<file path="config.mk">
export PLATFORM = ihp-sg13g2
export DESIGN_NAME = multicycle_controller
export DESIGN_NICKNAME = d
export VERILOG_FILES = /design/src/rtl/riscv_ctrl_pkg.sv /design/src/rtl/opcode_classifier.sv /design/src/rtl/multicycle_controller.sv
export SDC_FILE = /design/constraint.sdc
export NUM_CORES = 1
export LEC_CHECK = 0
export ABC_CLOCK_PERIOD_IN_PS = 3100
export BUFFER_PORTS_ARGS = -buffer_cell sg13g2_buf_1
export CORE_MARGIN = 22
export CORE_UTILIZATION = 50
export CTS_BUF_LIST = sg13g2_buf_2
export DETAILED_ROUTE_END_ITERATION = 8
export PLACE_DENSITY_LB_ADDON = 0.3
export SYNTH_ARGS = -nofsm -noshare
export SYNTH_HDL_FRONTEND = slang
export SYNTH_HIERARCHICAL = 1
export SYNTH_SLANG_ARGS = --single-unit
export TNS_END_PERCENT = 1
</file>
<file path="constraint.sdc">
create_clock -name clk -period 3.1 [get_ports clk]
set_input_delay 0.775 -clock clk [delete_from_list [all_inputs] [get_ports clk]]
set_output_delay 0.775 -clock clk [all_outputs]
set_load 0.05 [all_outputs]
</file>
<file path="src/rtl/riscv_ctrl_pkg.sv">
// Shared encodings for the multi-cycle RV32I controller: FSM states, opcodes,
// PC-source and write-back-source selects, and the one-hot instruction class.
// Pure declarations; no logic or state.
package riscv_ctrl_pkg;

    typedef enum logic [2:0] {
        ST_FETCH     = 3'd0,
        ST_DECODE    = 3'd1,
        ST_EXECUTE   = 3'd2,
        ST_MEMORY    = 3'd3,
        ST_WRITEBACK = 3'd4,
        ST_HALT      = 3'd5
    } state_e;

    localparam logic [6:0] OP_ALU_REG = 7'b0110011;
    localparam logic [6:0] OP_ALU_IMM = 7'b0010011;
    localparam logic [6:0] OP_LOAD    = 7'b0000011;
    localparam logic [6:0] OP_STORE   = 7'b0100011;
    localparam logic [6:0] OP_BRANCH  = 7'b1100011;
    localparam logic [6:0] OP_JALR    = 7'b1100111;
    localparam logic [6:0] OP_JAL     = 7'b1101111;
    localparam logic [6:0] OP_LUI     = 7'b0110111;
    localparam logic [6:0] OP_AUIPC   = 7'b0010111;
    localparam logic [6:0] OP_SYSTEM  = 7'b1110011;
    localparam logic [6:0] OP_FENCE   = 7'b0001111;

    localparam logic [1:0] PC_SRC_PLUS4  = 2'b00;
    localparam logic [1:0] PC_SRC_BRANCH = 2'b01;
    localparam logic [1:0] PC_SRC_JALR   = 2'b10;

    localparam logic [1:0] WB_SEL_ALU  = 2'b00;
    localparam logic [1:0] WB_SEL_LOAD = 2'b01;
    localparam logic [1:0] WB_SEL_PC4  = 2'b10;
    localparam logic [1:0] WB_SEL_IMM  = 2'b11;

    // One bit per instruction class; at most one bit set for a legal opcode.
    typedef struct packed {
        logic alu_reg;
        logic alu_imm;
        logic load;
        logic store;
        logic branch;
        logic jal;
        logic jalr;
        logic lui;
        logic auipc;
        logic system;
        logic fence;
    } op_class_t;

    // Register-file write-back source for a class reaching WRITEBACK.
    function automatic logic [1:0] wb_sel_of(input op_class_t c);
        if (c.load)                 return WB_SEL_LOAD;
        else if (c.jal || c.jalr)   return WB_SEL_PC4;
        else if (c.lui || c.auipc)  return WB_SEL_IMM;
        else                        return WB_SEL_ALU;
    endfunction

    // Next-PC source for a class reaching WRITEBACK.
    function automatic logic [1:0] pc_src_of(input op_class_t c);
        if (c.jal)       return PC_SRC_BRANCH;
        else if (c.jalr) return PC_SRC_JALR;
        else             return PC_SRC_PLUS4;
    endfunction

endpackage

</file>
<file path="src/rtl/opcode_classifier.sv">
// Opcode to one-hot instruction class plus an illegal flag for unknown opcodes.
// Purely combinational, zero latency.
// No handshake; the caller decides when the class is meaningful.
module opcode_classifier
    import riscv_ctrl_pkg::*;
(
    input  logic [6:0] opcode_i,
    output op_class_t  class_o,
    output logic       illegal_o
);

    // Decode the 7-bit major opcode; anything unlisted is illegal.
    always_comb begin
        class_o   = '0;
        illegal_o = 1'b0;
        case (opcode_i)
            OP_ALU_REG: class_o.alu_reg = 1'b1;
            OP_ALU_IMM: class_o.alu_imm = 1'b1;
            OP_LOAD:    class_o.load    = 1'b1;
            OP_STORE:   class_o.store   = 1'b1;
            OP_BRANCH:  class_o.branch  = 1'b1;
            OP_JAL:     class_o.jal     = 1'b1;
            OP_JALR:    class_o.jalr    = 1'b1;
            OP_LUI:     class_o.lui     = 1'b1;
            OP_AUIPC:   class_o.auipc   = 1'b1;
            OP_SYSTEM:  class_o.system  = 1'b1;
            OP_FENCE:   class_o.fence   = 1'b1;
            default:    illegal_o       = 1'b1;
        endcase
    end

endmodule

</file>
<file path="src/rtl/multicycle_controller.sv">
// Multi-cycle RV32I control FSM sharing one memory port between fetch and load/store.
// Zero-wait latency: branch 3, ALU/jump/lui/auipc/store 4, load 5 cycles.
// Stalls in FETCH/MEMORY until mem_ready; a request unanswered for MEM_WAIT_MAX cycles traps and halts.
module multicycle_controller
    import riscv_ctrl_pkg::*;
#(
    parameter int RETIRE_WIDTH = 32,
    parameter int MEM_WAIT_MAX = 15
)
(
    input  logic                    clk,
    input  logic                    rst,
    input  logic [6:0]              opcode,
    input  logic                    inst_valid,
    input  logic                    mem_ready,
    input  logic                    branch_taken,
    output logic                    mem_req,
    output logic                    mem_sel,
    output logic                    mem_we,
    output logic                    ir_we,
    output logic                    alu_execute,
    output logic                    rf_we,
    output logic                    pc_we,
    output logic [1:0]              pc_src,
    output logic [1:0]              wb_sel,
    output logic                    halted,
    output logic                    trap,
    output logic [2:0]              state,
    output logic [RETIRE_WIDTH-1:0] retired
);

    localparam int WAIT_W = $clog2(MEM_WAIT_MAX + 1);

    state_e                  state_q;
    op_class_t               class_q;
    logic [WAIT_W-1:0]       wait_q;
    logic [WAIT_W-1:0]       wait_d;
    logic [RETIRE_WIDTH-1:0] retired_q;
    logic [RETIRE_WIDTH-1:0] retired_d;
    logic                    halted_q;
    logic                    trap_q;

    op_class_t dec_class;
    logic      dec_illegal;
    logic      wait_expired;

    opcode_classifier u_classifier (
        .opcode_i  (opcode),
        .class_o   (dec_class),
        .illegal_o (dec_illegal)
    );

    // The cycle that would be the MEM_WAIT_MAX-th without mem_ready ends the request.
    assign wait_expired = (wait_q == WAIT_W'(MEM_WAIT_MAX - 1));
    assign wait_d       = wait_q + WAIT_W'(1);
    assign retired_d    = retired_q + RETIRE_WIDTH'(1);

    // Instruction sequencing, memory wait timer, retire counter and sticky halt/trap.
    always_ff @(posedge clk or posedge rst) begin
        if (rst) begin
            state_q   <= ST_FETCH;
            class_q   <= '0;
            wait_q    <= '0;
            retired_q <= '0;
            halted_q  <= 1'b0;
            trap_q    <= 1'b0;
        end else begin
            case (state_q)
                ST_FETCH: begin
                    if (mem_ready) begin
                        wait_q <= '0;
                        if (inst_valid) begin
                            state_q <= ST_DECODE;
                        end else begin
                            trap_q   <= 1'b1;
                            halted_q <= 1'b1;
                            state_q  <= ST_HALT;
                        end
                    end else if (wait_expired) begin
                        wait_q   <= '0;
                        trap_q   <= 1'b1;
                        halted_q <= 1'b1;
                        state_q  <= ST_HALT;
                    end else begin
                        wait_q <= wait_d;
                    end
                end
                ST_DECODE: begin
                    class_q <= dec_class;
                    if (dec_illegal || dec_class.fence) begin
                        trap_q   <= 1'b1;
                        halted_q <= 1'b1;
                        state_q  <= ST_HALT;
                    end else if (dec_class.system) begin
                        halted_q <= 1'b1;
                        state_q  <= ST_HALT;
                    end else begin
                        state_q <= ST_EXECUTE;
                    end
                end
                ST_EXECUTE: begin
                    if (class_q.system || class_q.fence) begin
                        // Never reached from DECODE; keeps a stray class from reaching write-back.
                        trap_q   <= 1'b1;
                        halted_q <= 1'b1;
                        state_q  <= ST_HALT;
                    end else if (class_q.load || class_q.store) begin
                        state_q <= ST_MEMORY;
                    end else if (class_q.branch) begin
                        retired_q <= retired_d;
                        state_q   <= ST_FETCH;
                    end else begin
                        state_q <= ST_WRITEBACK;
                    end
                end
                ST_MEMORY: begin
                    if (mem_ready) begin
                        wait_q <= '0;
                        if (class_q.store) begin
                            retired_q <= retired_d;
                            state_q   <= ST_FETCH;
                        end else begin
                            state_q <= ST_WRITEBACK;
                        end
                    end else if (wait_expired) begin
                        wait_q   <= '0;
                        trap_q   <= 1'b1;
                        halted_q <= 1'b1;
                        state_q  <= ST_HALT;
                    end else begin
                        wait_q <= wait_d;
                    end
                end
                ST_WRITEBACK: begin
                    retired_q <= retired_d;
                    state_q   <= ST_FETCH;
                end
                ST_HALT: begin
                    state_q <= ST_HALT;
                end
                default: begin
                    trap_q   <= 1'b1;
                    halted_q <= 1'b1;
                    state_q  <= ST_HALT;
                end
            endcase
        end
    end

    // Strobes decoded from state and registered class; completion strobes also look at mem_ready/branch_taken.
    always_comb begin
        mem_req     = 1'b0;
        mem_sel     = 1'b0;
        mem_we      = 1'b0;
        ir_we       = 1'b0;
        alu_execute = 1'b0;
        rf_we       = 1'b0;
        pc_we       = 1'b0;
        pc_src      = PC_SRC_PLUS4;
        wb_sel      = WB_SEL_ALU;
        if (!rst) begin
            case (state_q)
                ST_FETCH: begin
                    mem_req = 1'b1;
                    ir_we   = mem_ready & inst_valid;
                end
                ST_EXECUTE: begin
                    alu_execute = class_q.alu_reg | class_q.alu_imm | class_q.load |
                                  class_q.store   | class_q.jalr    | class_q.auipc;
                    if (class_q.branch) begin
                        pc_we  = 1'b1;
                        pc_src = branch_taken ? PC_SRC_BRANCH : PC_SRC_PLUS4;
                    end
                end
                ST_MEMORY: begin
                    mem_req = 1'b1;
                    mem_sel = 1'b1;
                    mem_we  = class_q.store;
                    pc_we   = class_q.store & mem_ready;
                end
                ST_WRITEBACK: begin
                    rf_we  = 1'b1;
                    pc_we  = 1'b1;
                    pc_src = pc_src_of(class_q);
                    wb_sel = wb_sel_of(class_q);
                end
                default: begin
                end
            endcase
        end
    end

    assign state   = state_q;
    assign retired = retired_q;
    assign halted  = halted_q;
    assign trap    = trap_q;

endmodule

</file>
# Word level (Yosys, flattened, before mapping)
# Cells that the tools add are included.
[classes] addsub=2 mux=70 eq_ne=27 n_bitwise=8 reduce_logical=13
[op_table] operator="$mux 32" count=5
[op_table] operator="$pmux 32 s3" count=1
[op_table] operator="$mux 1" count=39
[op_table] operator="$add 32x1->32 const B" count=1
[op_table] operator="$mux 3" count=10
[op_table] operator="$eq 7x7->1 const B" count=4
[op_table] operator="$eq 7x6->1 const B" count=3
[op_table] operator="$mux 2" count=8
[op_table] operator="$ne 2x2->1 const B" count=8
[op_table] operator="$pmux 3 s5" count=1
[op_table] operator="$eq 7x5->1 const B" count=2
[op_table] operator="$reduce_or 11->1" count=1
[op_table] operator="$pmux 1 s5" count=2
[op_table] operator="$reduce_and 5->1" count=2
[op_table] operator="$mux 4" count=2
[op_table] operator="$eq 7x2->1 const B" count=1
[op_table] operator="$eq 7x4->1 const B" count=1
[op_table] operator="$eq 3x2->1 const B" count=2
[op_table] operator="$eq 3x3->1 const B" count=2
[op_table] operator="$ne 3x3->1 const B" count=2
[op_table] operator="$reduce_and 6->1" count=1
[op_table] operator="$logic_or 1x1->1" count=5
[op_table] operator="$or 1x1->1" count=5
[op_table] operator="$add 4x1->4 const B" count=1
[op_table] operator="other kinds (9)" count=11
[totals] elab_cells=136 in_bits=12 register_bits=52 out_inout_bits=48

# Depth between registers and ports, before layout
# Gate-level depths: netlist of run 1.
[logic_depth] ltp_word=7 mapped_depth=9 ltp_nobuf=8

# Cells and area by module
# Netlist of run 1, hierarchy kept.
[modules_own_cells] mod="multicycle_controller" area_each_um2=4731.7 cells_each=251 seq_area_each_um2=2547.4 n_inst=1
[modules_own_cells] mod="opcode_classifier" area_each_um2=306.6 cells_each=30 seq_area_each_um2=0.0 n_inst=1

# Worst setup path before layout of run 1
# No wires, ideal clock.
[synth_timing] kind="input port to output port" from="input rst" to="output pc_we" required_time_ns=2.325 path_slack_ns=0.029 n_path_buf=0 path_stages=4 arrival_time_ns=2.296 cell_sequence="inv_1 > and3_1 > nand2_1 > o21ai_1"
[synth_between] elab_chain_len=1
[synth_rtl] item="start: declaration" line="multicycle_controller.sv:12" text="input logic rst,"
[synth_rtl] item="$mux 1" line="multicycle_controller.sv:161" text="if (!rst) begin"
[synth_rtl] item="end: declaration" line="multicycle_controller.sv:23" text="output logic pc_we,"
# Every way passes these cells.

# Final worst setup path of run 1
[layout_timing] from="input rst" to="output wb_sel[1]"
[layout_between] elab_chain_len=1
[layout_rtl] item="$mux 2" line="multicycle_controller.sv:161"
[layout_rtl] item="end: declaration" line="multicycle_controller.sv:25" text="output logic [1:0] wb_sel,"
# Every way passes these cells.

==> impl_metrics.yaml, run 1 <==
run_status:
  status: "complete, no violations"
timing:
  setup_tns_ns: 0
  timing.hold.ws_ns: 0.2904
  fanout_violations: 0
  finClkSkew_ns: 0.01538
  min_period_over_period_pct: 74.26
  grt_setup_unrepaired: "false"
  final-setup-viol-count: 0
  max_slew_margin_pct: 79.53
  tightestPinTransition_ns: 0.5133
  min_period_ns: 2.302
  timing.fmax_ghz: 0.4344
  slew_violations: 0
  hold_violations: 0
synthesis:
  synth.yosys.warnings: 4
  synth.distinct_cells: 34
  ys_seq_area_share_pct: 50.56
  synth_area_mm2: 0.005039
  ys_seq_elements: 52
  avgSynthCellArea_um2: 17.93
  synthCells: 281
  syn_nets: 293
pwr:
  p_sw_mw: 0.4344
  pwr_density_cell_mw_per_mm2: 288.9
  power.total_mw: 1.611
  p_leak_nw: 287.5
  power_frac_seq_pct: 64.7
  clkPwrFrac_pct: 12.2
  power.share.switching_pct: 26.97
  peakVddDrop_mv: 2.842
  p_int_mw: 1.176
  combPwrFrac_pct: 23.1
min_path:
  min_path_type: "flip-flop to flip-flop"
worst_setup_path:
  crit_path_end_kind: "output pin"
  cp.required_ns: 2.32
  setup.worst_path.start_class: "input port"
  worstSetupPathType: "input port to output pin"
  r2r_setup_slack_ns: 1.46
  crit_fanout: 4
  worst_ep_arrival_time_ns: 1.53
floorplanning:
  rows: 26
  core_mm2: 0.009812
  initial_core_util_pct: 51.35
  dieWidth_um: 144.4
  die_h_um: 144.4
  n_tap_cell: 0
  dieArea_mm2: 0.02085
  ios: 60
final_layout:
  fill_cells: 542
  final_common_cell: "buf_1"
  final_nets: 371
  diodes: 0
  syn_to_final_growth_pct: 10.66
  final_cell_mix: "buf_1 (75), dfrbpq_1 (52), nand2_1 (25)"
  drive_gt1_share_pct: 5.540
  layout.cells.non_filler: 361
  finish.utilization_pct: 56.82
placed_design:
  gp_congestion: 0.5169
  post-dp-hpwl_um: 7116
  placed_cells: 348
  io_buffers: 59
clock_network:
  clk_path_buf_depth: 2
  cts-root-buf: "buf_2"
  cts.sinks: 52
  h-tree-depth: 3
  cts_setup_buffers: 0
  post_cts_resized: 0
  clkTransAtPathRegs_ns: 0.07
  cts_made_buffers: 9
  clk_latency_ns: 0.26
  ctsHoldBuffers: 0
  cts_tree: "done"
global_routing:
  grt_max_degree: 9
  grt_pass1_wl_um: 13920
  antenna_found_initial: 0
  track_usage_pct: 5.901
  grt-ovfl-total: 0
  grt_pass1_vias: 2222
drt:
  first_pass_iters: 4
  wirelength_um: 8925
  metal3WireLength_um: 3883
  post-route-drc-count: 0
  drt_iter0_drc: 83
  ant_nets: 0
  routed.top_layer: "Metal4"
  metal4_length_um: 119
  wl_metal2_um: 4922
  wire_per_inst_um: 24.72
  via_per_inst: 5.975
  vias: 2157
flow_run:
  maxCapViolCount: 0
## path summary, 6_finish.rpt
| path | from | end | depth (start not counted) |
|---|---|---|---|
| max in group asynchronous | rst | retired[27] | 6 |
| min in group asynchronous | rst | class_q[0] | 2 |
| hold / removal | retired[31] | retired[31] | 1 |
| setup / recovery | rst | wb_sel[1] | 5 |
| hold reg to reg | retired[31] | retired[31] | 1 |
| setup reg to reg | state[0] | retired[16] | 7 |
## registers in the layout, indices dropped and copies added, names as in the netlist
signal,cells
state,3
wait_q,4
halted,1
trap,1
retired,32
class_q,11
## final cells by class
type	count	area (um2)	share of cell area, %
clock inverter	4	21.77	0.3905
timing repair buffer	76	567.9	10.19
clock buffer	9	81.65	1.464
multi-input combinational	207	2286	41.00
inverter	13	70.76	1.269
sequential	52	2547	45.69
## routing by layer
| layer | up-vias | track usage, % |
|---|---|---|
| Metal5 | - | 0 |
| Metal4 | 0 | 0 |
| Metal3 | 22 | 9.037 |
| Metal2 | 960 | 15.35 |
| Metal1 | 1175 | - |
## Yosys cell counts
cell	number	area (um2)
a221oi_1	2	29.03
o21ai_1	13	117.9
or2_1	4	36.29
mux2_1	11	199.6
a21o_1	6	76.20
nand2b_2	1	14.52
and3_1	3	38.10
nand3b_1	3	38.10
nand2_1	25	181.4
nor4_2	4	87.09
dfrbpq_1	52	2547
or4_1	1	14.52
nor3_1	11	99.79
and4_1	7	101.6
xor2_1	9	130.6
nand2b_1	3	27.22
buf_4	2	29.03
nand4_1	10	108.9
buf_16	1	45.36
inv_1	13	70.76
nor4_1	3	32.66
nor2b_2	2	25.40
buf_1	5	36.29
or3_1	1	12.70
a22oi_1	7	75.94
and2_1	9	81.65
buf_8	1	23.59
nand3_1	14	127.0
or2_2	1	10.89
nor2_1	21	152.4
a21oi_1	7	63.50
nor2b_1	4	36.29
nor3_2	2	32.66
xnor2_1	23	333.8
## per-stage QoR
step	cell area, um2	worst slack (ns)
final	5576	0.7978
after global routing	5576	0.6938
after CTS	5576	0.7996
after detailed placement	5472	0.7965
after global placement	5472	0.8252
after floorplan	5039	0.02923
## critical path, cell delays in order
cell and delay, ns:
buf_1 0.09, nor2_1 0.13, nand2_1 0.17, nor3_1 0.13
buf_1 0.23
## logic make-up (layout without fill, tap and decap cells)
logic type                after synthesis  in the layout  share of synthesized area [%]
AOI/OAI and AO/OA                      35             35                          7.197
xor gates and xnor gates               32             32                          9.219
buffers and inverters                  22            102                          4.069
DFF                                    52             52                          50.56
muxes                                  11             11                          3.961
and+or+nand+nor                       129            129                          24.99
## power by group through the flow
| stage | clock [mW] | combinational, mW | sequential, mW |
|---|---|---|---|
| after floorplan | 0 | 0.237 | 1.13 |
| after global placement | 0 | 0.372 | 1.06 |
| after detailed placement | 0 | 0.375 | 1.06 |
| after CTS | 0.206 | 0.376 | 1.04 |
| after global routing | 0.226 | 0.400 | 1.05 |
| final | 0.196 | 0.373 | 1.04 |
No activity file was read; power rests on OpenSTA's default activity.
==> inputs of run 2 (changes only) <==
--- a/config.mk
+++ b/config.mk
@@ -5,7 +5,8 @@
 export SDC_FILE = /design/constraint.sdc
 export NUM_CORES = 1
 export LEC_CHECK = 0
-export ABC_CLOCK_PERIOD_IN_PS = 3100
+export ABC_AREA = 1
+export ABC_CLOCK_PERIOD_IN_PS = 2180
 export BUFFER_PORTS_ARGS = -buffer_cell sg13g2_buf_1
 export CORE_MARGIN = 22
 export CORE_UTILIZATION = 50
==> constraint.sdc (replaced) <==
create_clock -name clk -period 2.18 [get_ports clk]
set_input_delay 0.545 -clock clk [delete_from_list [all_inputs] [get_ports clk]]
set_output_delay 0.545 -clock clk [all_outputs]
set_load 0.05 [all_outputs]
==> run 2 against run 1 <==
Compared with the run above: sequential power grew 17%; utilization grew 0.70 points; sequential share of layout area shrank 0.77 points; largest cell class unchanged.
==> impl_metrics.yaml, run 2 <==
worst_setup_path:
  cp.required_ns: 1.63
  cpPeakStageDelay_ns: 0.24
  setup.worst_path.start_class: "flip-flop"
  reg2reg_depth: 9
  crit_path_frequent_cell: "buf_1"
  r2r_start: "state[2]"
  reg2reg_to: "retired[29]"
  crit_chain: "buf_1 > nand2_1 > nor2_1 > inv_1 > nor3_1 > buf_1"
  crit_path_end_kind: "output pin"
  worst_path_max_delay_cell: "dfrbpq_1"
  r2r_setup_slack_ns: 0.65
  endpoint: "pc_src[1]"
  worstSetupPathType: "flip-flop to output pin"
  crit_fanout: 6
  worst_ep_arrival_time_ns: 1.40
  startpoint: "state[2]"
clock_network:
  post_cts_resized: 0
  clk_path_buf_depth: 2
  cts_tree: "done"
  clkTransAtPathRegs_ns: 0.08
  h-tree-depth: 3
  cts.sinks: 52
  ctsHoldBuffers: 0
  cts_setup_buffers: 0
  cts-root-buf: "buf_2"
  cts_made_buffers: 9
  clk_latency_ns: 0.25
synthesis:
  synthCells: 335
  synth_top_area_share_pct: 50.16
  ys_seq_area_share_pct: 50.16
  synth.yosys.warnings: 4
  synthFlopType: "dfrbpq_1"
  yosys.area.top_type: "dfrbpq_1"
  avgSynthCellArea_um2: 15.16
  synth.distinct_cells: 28
  synth_common_cells: "dfrbpq_1 (52), inv_1 (52), nand2_1 (40), nor2_1 (40), nand3_1 (20)"
  synth_area_mm2: 0.005079
  syn_nets: 347
  ys_seq_elements: 52
  synth.area.top_cells: "dfrbpq_1 (50%), nand2_1 (5.7%), nor2_1 (5.7%)"
timing:
  max_slew_margin_pct: 88.17
  grt_setup_unrepaired: "false"
  final-setup-viol-count: 0
  timing.fmax_ghz: 0.5148
  finClkSkew_ns: 0.008767
  min_period_ns: 1.942
  min_period_over_period_pct: 89.10
  slew_violations: 0
  hold_violations: 0
  tightestPinTransition_ns: 0.2967
  fanout_violations: 0
  setup_tns_ns: 0
  layout_setup_ws_ns: 0.2377
placed_design:
  dp_slack_ns: 0.3577
  post-dp-hpwl_um: 7379
  placed_cells: 403
  io_buffers: 59
  place_area_mm2: 0.005568
  gp_congestion: 0.5244
global_routing:
  antenna_found_initial: 0
  grt_pass1_wl_um: 14460
  grt_max_degree: 9
  grt_pass1_vias: 2366
  track_usage_pct: 5.998
  grt-ovfl-total: 0
floorplanning:
  die_h_um: 144.8
  n_tap_cell: 0
  dieWidth_um: 144.8
  dieArea_mm2: 0.02096
  core_mm2: 0.009859
  rows: 26
  initial_core_util_pct: 51.51
  ios: 60
final_layout:
  design_area_mm2: 0.005672
  fill_cells: 566
  final_nets: 426
  final_cell_mix: "buf_1 (68), inv_1 (55), dfrbpq_1 (52)"
  final_common_cell: "buf_1"
  drive_gt1_share_pct: 10.10
  layout.cells.non_filler: 416
  syn_to_final_growth_pct: 11.68
  largest_register_ffs: 32
  diodes: 0
drt:
  wire_per_inst_um: 21.42
  wirelength_um: 8910
  first_pass_iters: 4
  post-route-drc-count: 0
  vias: 2293
  via_per_inst: 5.512
  drt_iter0_drc: 117
  ant_nets: 0
pwr:
  pwr_density_cell_mw_per_mm2: 272.4
  peakVddDrop_mv: 2.010
  p_leak_nw: 279.8
run_status:
  status: "complete, no violations"
flow_run:
  maxCapViolCount: 0
min_path:
  min_path_type: "flip-flop to flip-flop"
[run 2: cell types whose count changed after synthesis, sizes merged, moves of 7 or more]
cell | previous run | this run
a21oi | 7 | 17
and2 | 9 | 1
and4 | 7 | 0
buf | 9 | 2
inv | 13 | 58
nand2 | 25 | 48
nand4 | 10 | 3
nor2 | 21 | 46
nor2b | 6 | 16
xnor2 | 23 | 14
[run 2: cells by family after synthesis]
kind of cell,synth area share [%]
AND/OR/NAND/NOR,29.05
buffers and inverters,7.539
flip-flops,50.16
AO/OA/AOI/OAI,6.321
XOR/XNOR,5.145
multiplexers,1.786
[run 2: worst max-delay path: cells and delay by family (launching register included)]
family / cells / cell delay [ns]
buf+inv: 3 / 0.53
flops: 1 / 0.24
simple gates: 3 / 0.37
[run 2: how the worst min path moves through the flow]
| stage | start | to | cells past startpoint |
|---|---|---|---|
| 3_3_place_gp | halted | halted | 2 |
| 2_1_floorplan | class_q[0] | class_q[0] | 2 |
| 3_5_place_dp | halted | halted | 2 |
| 4_1_cts | halted | halted | 2 |
| 5_1_grt | class_q[0] | class_q[0] | 2 |
| 6_report | halted | halted | 2 |
[run 2: per-stage QoR]
stage                     total power, mW  hold slack, ns  utilization [%]
after floorplan                     1.275          0.2684                -
after global placement              1.292          0.2725            56.48
after detailed placement            1.293          0.2802            56.48
after CTS                           1.558          0.3031            57.53
after global routing                1.588          0.3187            57.53
final                               1.545          0.2962            57.53
[run 2: where the power goes]
part	switching (mW)	internal (mW)	total (mW)
Sequential	0.000794	1.22	1.22
Clock	0.191	0.0878	0.279
Combinational	0.0312	0.0106	0.0419
Total	0.223	1.32	1.55
[run 2: layout make-up]
| class | count | area, um2 | area share (%) |
|---|---|---|---|
| clock buffers | 9 | 81.65 | 1.440 |
| clock inverters | 4 | 21.77 | 0.3839 |
| inverters | 58 | 332.0 | 5.854 |
| multi-input cells | 223 | 2148 | 37.88 |
| flip-flops and latches | 52 | 2547 | 44.91 |
| repair buffers | 70 | 540.7 | 9.533 |
[run 2: layer usage]
layer | vias up | GRT usage (%) | wire length (um)
Metal4 | 0 | 0.1314 | 135
Metal2 | 1004 | 15.02 | 4775
Metal5 | - | 0 | 0
Metal1 | 1271 | - | -
Metal3 | 18 | 9.520 | 3998
==> inputs of run 3 (changes only) <==
--- a/config.mk
+++ b/config.mk
@@ -7,7 +7,7 @@
 export LEC_CHECK = 0
 export ABC_AREA = 1
 export ABC_CLOCK_PERIOD_IN_PS = 2180
-export BUFFER_PORTS_ARGS = -buffer_cell sg13g2_buf_1
+export BUFFER_PORTS_ARGS = -buffer_cell sg13g2_buf_2
 export CORE_MARGIN = 22
 export CORE_UTILIZATION = 50
 export CTS_BUF_LIST = sg13g2_buf_2
==> run 3 against run 2 <==
Compared with the run above: cell area is 1.3% higher; critical path depth unchanged; power grew 0.58%; largest cell class unchanged; highest routed layer unchanged.
==> impl_metrics.yaml, run 3 (synthesized netlist as in run 2, its figures left out) <==
timing:
  grt_setup_unrepaired: "false"
  layout_setup_ws_ns: 0.3086
  tightestPinTransition_ns: 0.2990
  slew_violations: 0
  timing.fmax_ghz: 0.5343
  fanout_violations: 0
  timing.hold.ws_ns: 0.3022
  hold_violations: 0
  min_period_over_period_pct: 85.85
  min_period_ns: 1.871
  setup_tns_ns: 0
  final-setup-viol-count: 0
  max_slew_margin_pct: 88.07
  finClkSkew_ns: 0.01019
clock_network:
  clkTransAtPathRegs_ns: 0.08
  cts-root-buf: "buf_2"
  cts_made_buffers: 9
  cts.sinks: 52
  cts_tree: "done"
  post_cts_resized: 0
  clk_path_buf_depth: 2
  ctsHoldBuffers: 0
  cts_setup_buffers: 0
  h-tree-depth: 3
  clk_latency_ns: 0.27
floorplanning:
  core_mm2: 0.009859
  dieArea_mm2: 0.02096
  initial_core_util_pct: 51.51
  dieWidth_um: 144.8
  die_h_um: 144.8
  n_tap_cell: 0
  ios: 60
  rows: 26
drt:
  first_pass_iters: 4
  drt_iter0_drc: 134
  wire_per_inst_um: 22.49
  wl_metal2_um: 5102
  metal4_length_um: 121
  vias: 2349
  metal3WireLength_um: 4132
  via_per_inst: 5.647
  post-route-drc-count: 0
  routed.top_layer: "Metal4"
  wirelength_um: 9357
  ant_nets: 0
run_status:
  status: "complete, no violations"
pwr:
  p_leak_nw: 275.5
  pwr_density_cell_mw_per_mm2: 270.5
  peakVddDrop_mv: 5.925
worst_setup_path:
  critical_path.top_delay_family: "buffers and inverters"
  crit_path_end_kind: "output pin"
  crit_chain: "buf_1 > nand2_1 > nor2_1 > inv_1 > nor3_1 > buf_2"
  worstSetupPathType: "flip-flop to output pin"
  cpPeakStageDelay_ns: 0.29
  cp.required_ns: 1.63
  path_buf_inv: 3
  worst_ep_arrival_time_ns: 1.33
  setup.worst_path.start_class: "flip-flop"
  worst_path_max_delay_cell: "dfrbpq_1"
  crit_fanout: 6
final_layout:
  largest_register_ffs: 32
  drive_gt1_share_pct: 23.80
  design_area_mm2: 0.005746
  syn_to_final_growth_pct: 13.15
  diodes: 0
  final_cell_mix: "buf_2 (68), inv_1 (55), dfrbpq_1 (52)"
  final_common_cell: "buf_2"
  final_nets: 426
global_routing:
  grt_pass1_wl_um: 14770
  grt_pass1_vias: 2378
  grt_max_degree: 9
  grt-ovfl-total: 0
  antenna_found_initial: 0
  track_usage_pct: 6.140
placed_design:
  dp_slack_ns: 0.4636
  post-dp-hpwl_um: 7605
  gp_congestion: 0.5226
  place_area_mm2: 0.005643
  io_buffers: 59
flow_run:
  maxCapViolCount: 0
min_path:
  min_path_type: "flip-flop to flip-flop"
==> run 3: worst paths after layout <==
kind                              from           to  slack, ns  cells after the start
max                           state[2]    pc_src[1]       0.31                      6
min                        retired[12]  retired[12]       0.30                      1
max reg2reg                   state[2]  retired[30]       0.66                     10
min reg2reg                retired[12]  retired[12]       0.30                      1
max in group asynchronous          rst   retired[1]       0.86                      5
min in group asynchronous          rst  retired[23]       0.57                      2
==> run 3: layer usage <==
| layer | vias up | track usage [%] |
|---|---|---|
| Metal2 | 1053 | 15.77 |
| Metal3 | 23 | 9.553 |
| Metal4 | 0 | 0 |
| Metal5 | - | 0 |
| Metal1 | 1273 | - |
==> run 3: layout make-up <==
class	instances	area (um2)
Clock buffer	9	81.65
Clock inverter	4	21.77
Fill cell	562	4113
Inverter	58	332.0
Multi-Input combinational cell	223	2148
Sequential cell	52	2547
Timing Repair Buffer	70	615.1
==> run 3: power breakdown <==
part / switching (mW) / internal (mW)
logic: 0.0317 / 0.0131
clock network: 0.197 / 0.0878
registers: 0.000883 / 1.22
==> run 3: worst register-to-register path: cells and delay by family, from the launching register on <==
family / cells / stage delay (ns)
and+or+nand+nor: 8 / 0.93
DFF: 1 / 0.29
AOI/OAI and AO/OA: 1 / 0.04
buffers and inverters: 1 / 0.15
==> run 3: metrics by stage <==
step	power, mW	util [%]	instances
final	1.554	58.28	416
after floorplan	1.275	-	335
after global routing	1.597	58.28	416
after detailed placement	1.296	57.23	403
after CTS	1.562	58.28	416
after global placement	1.295	57.23	403
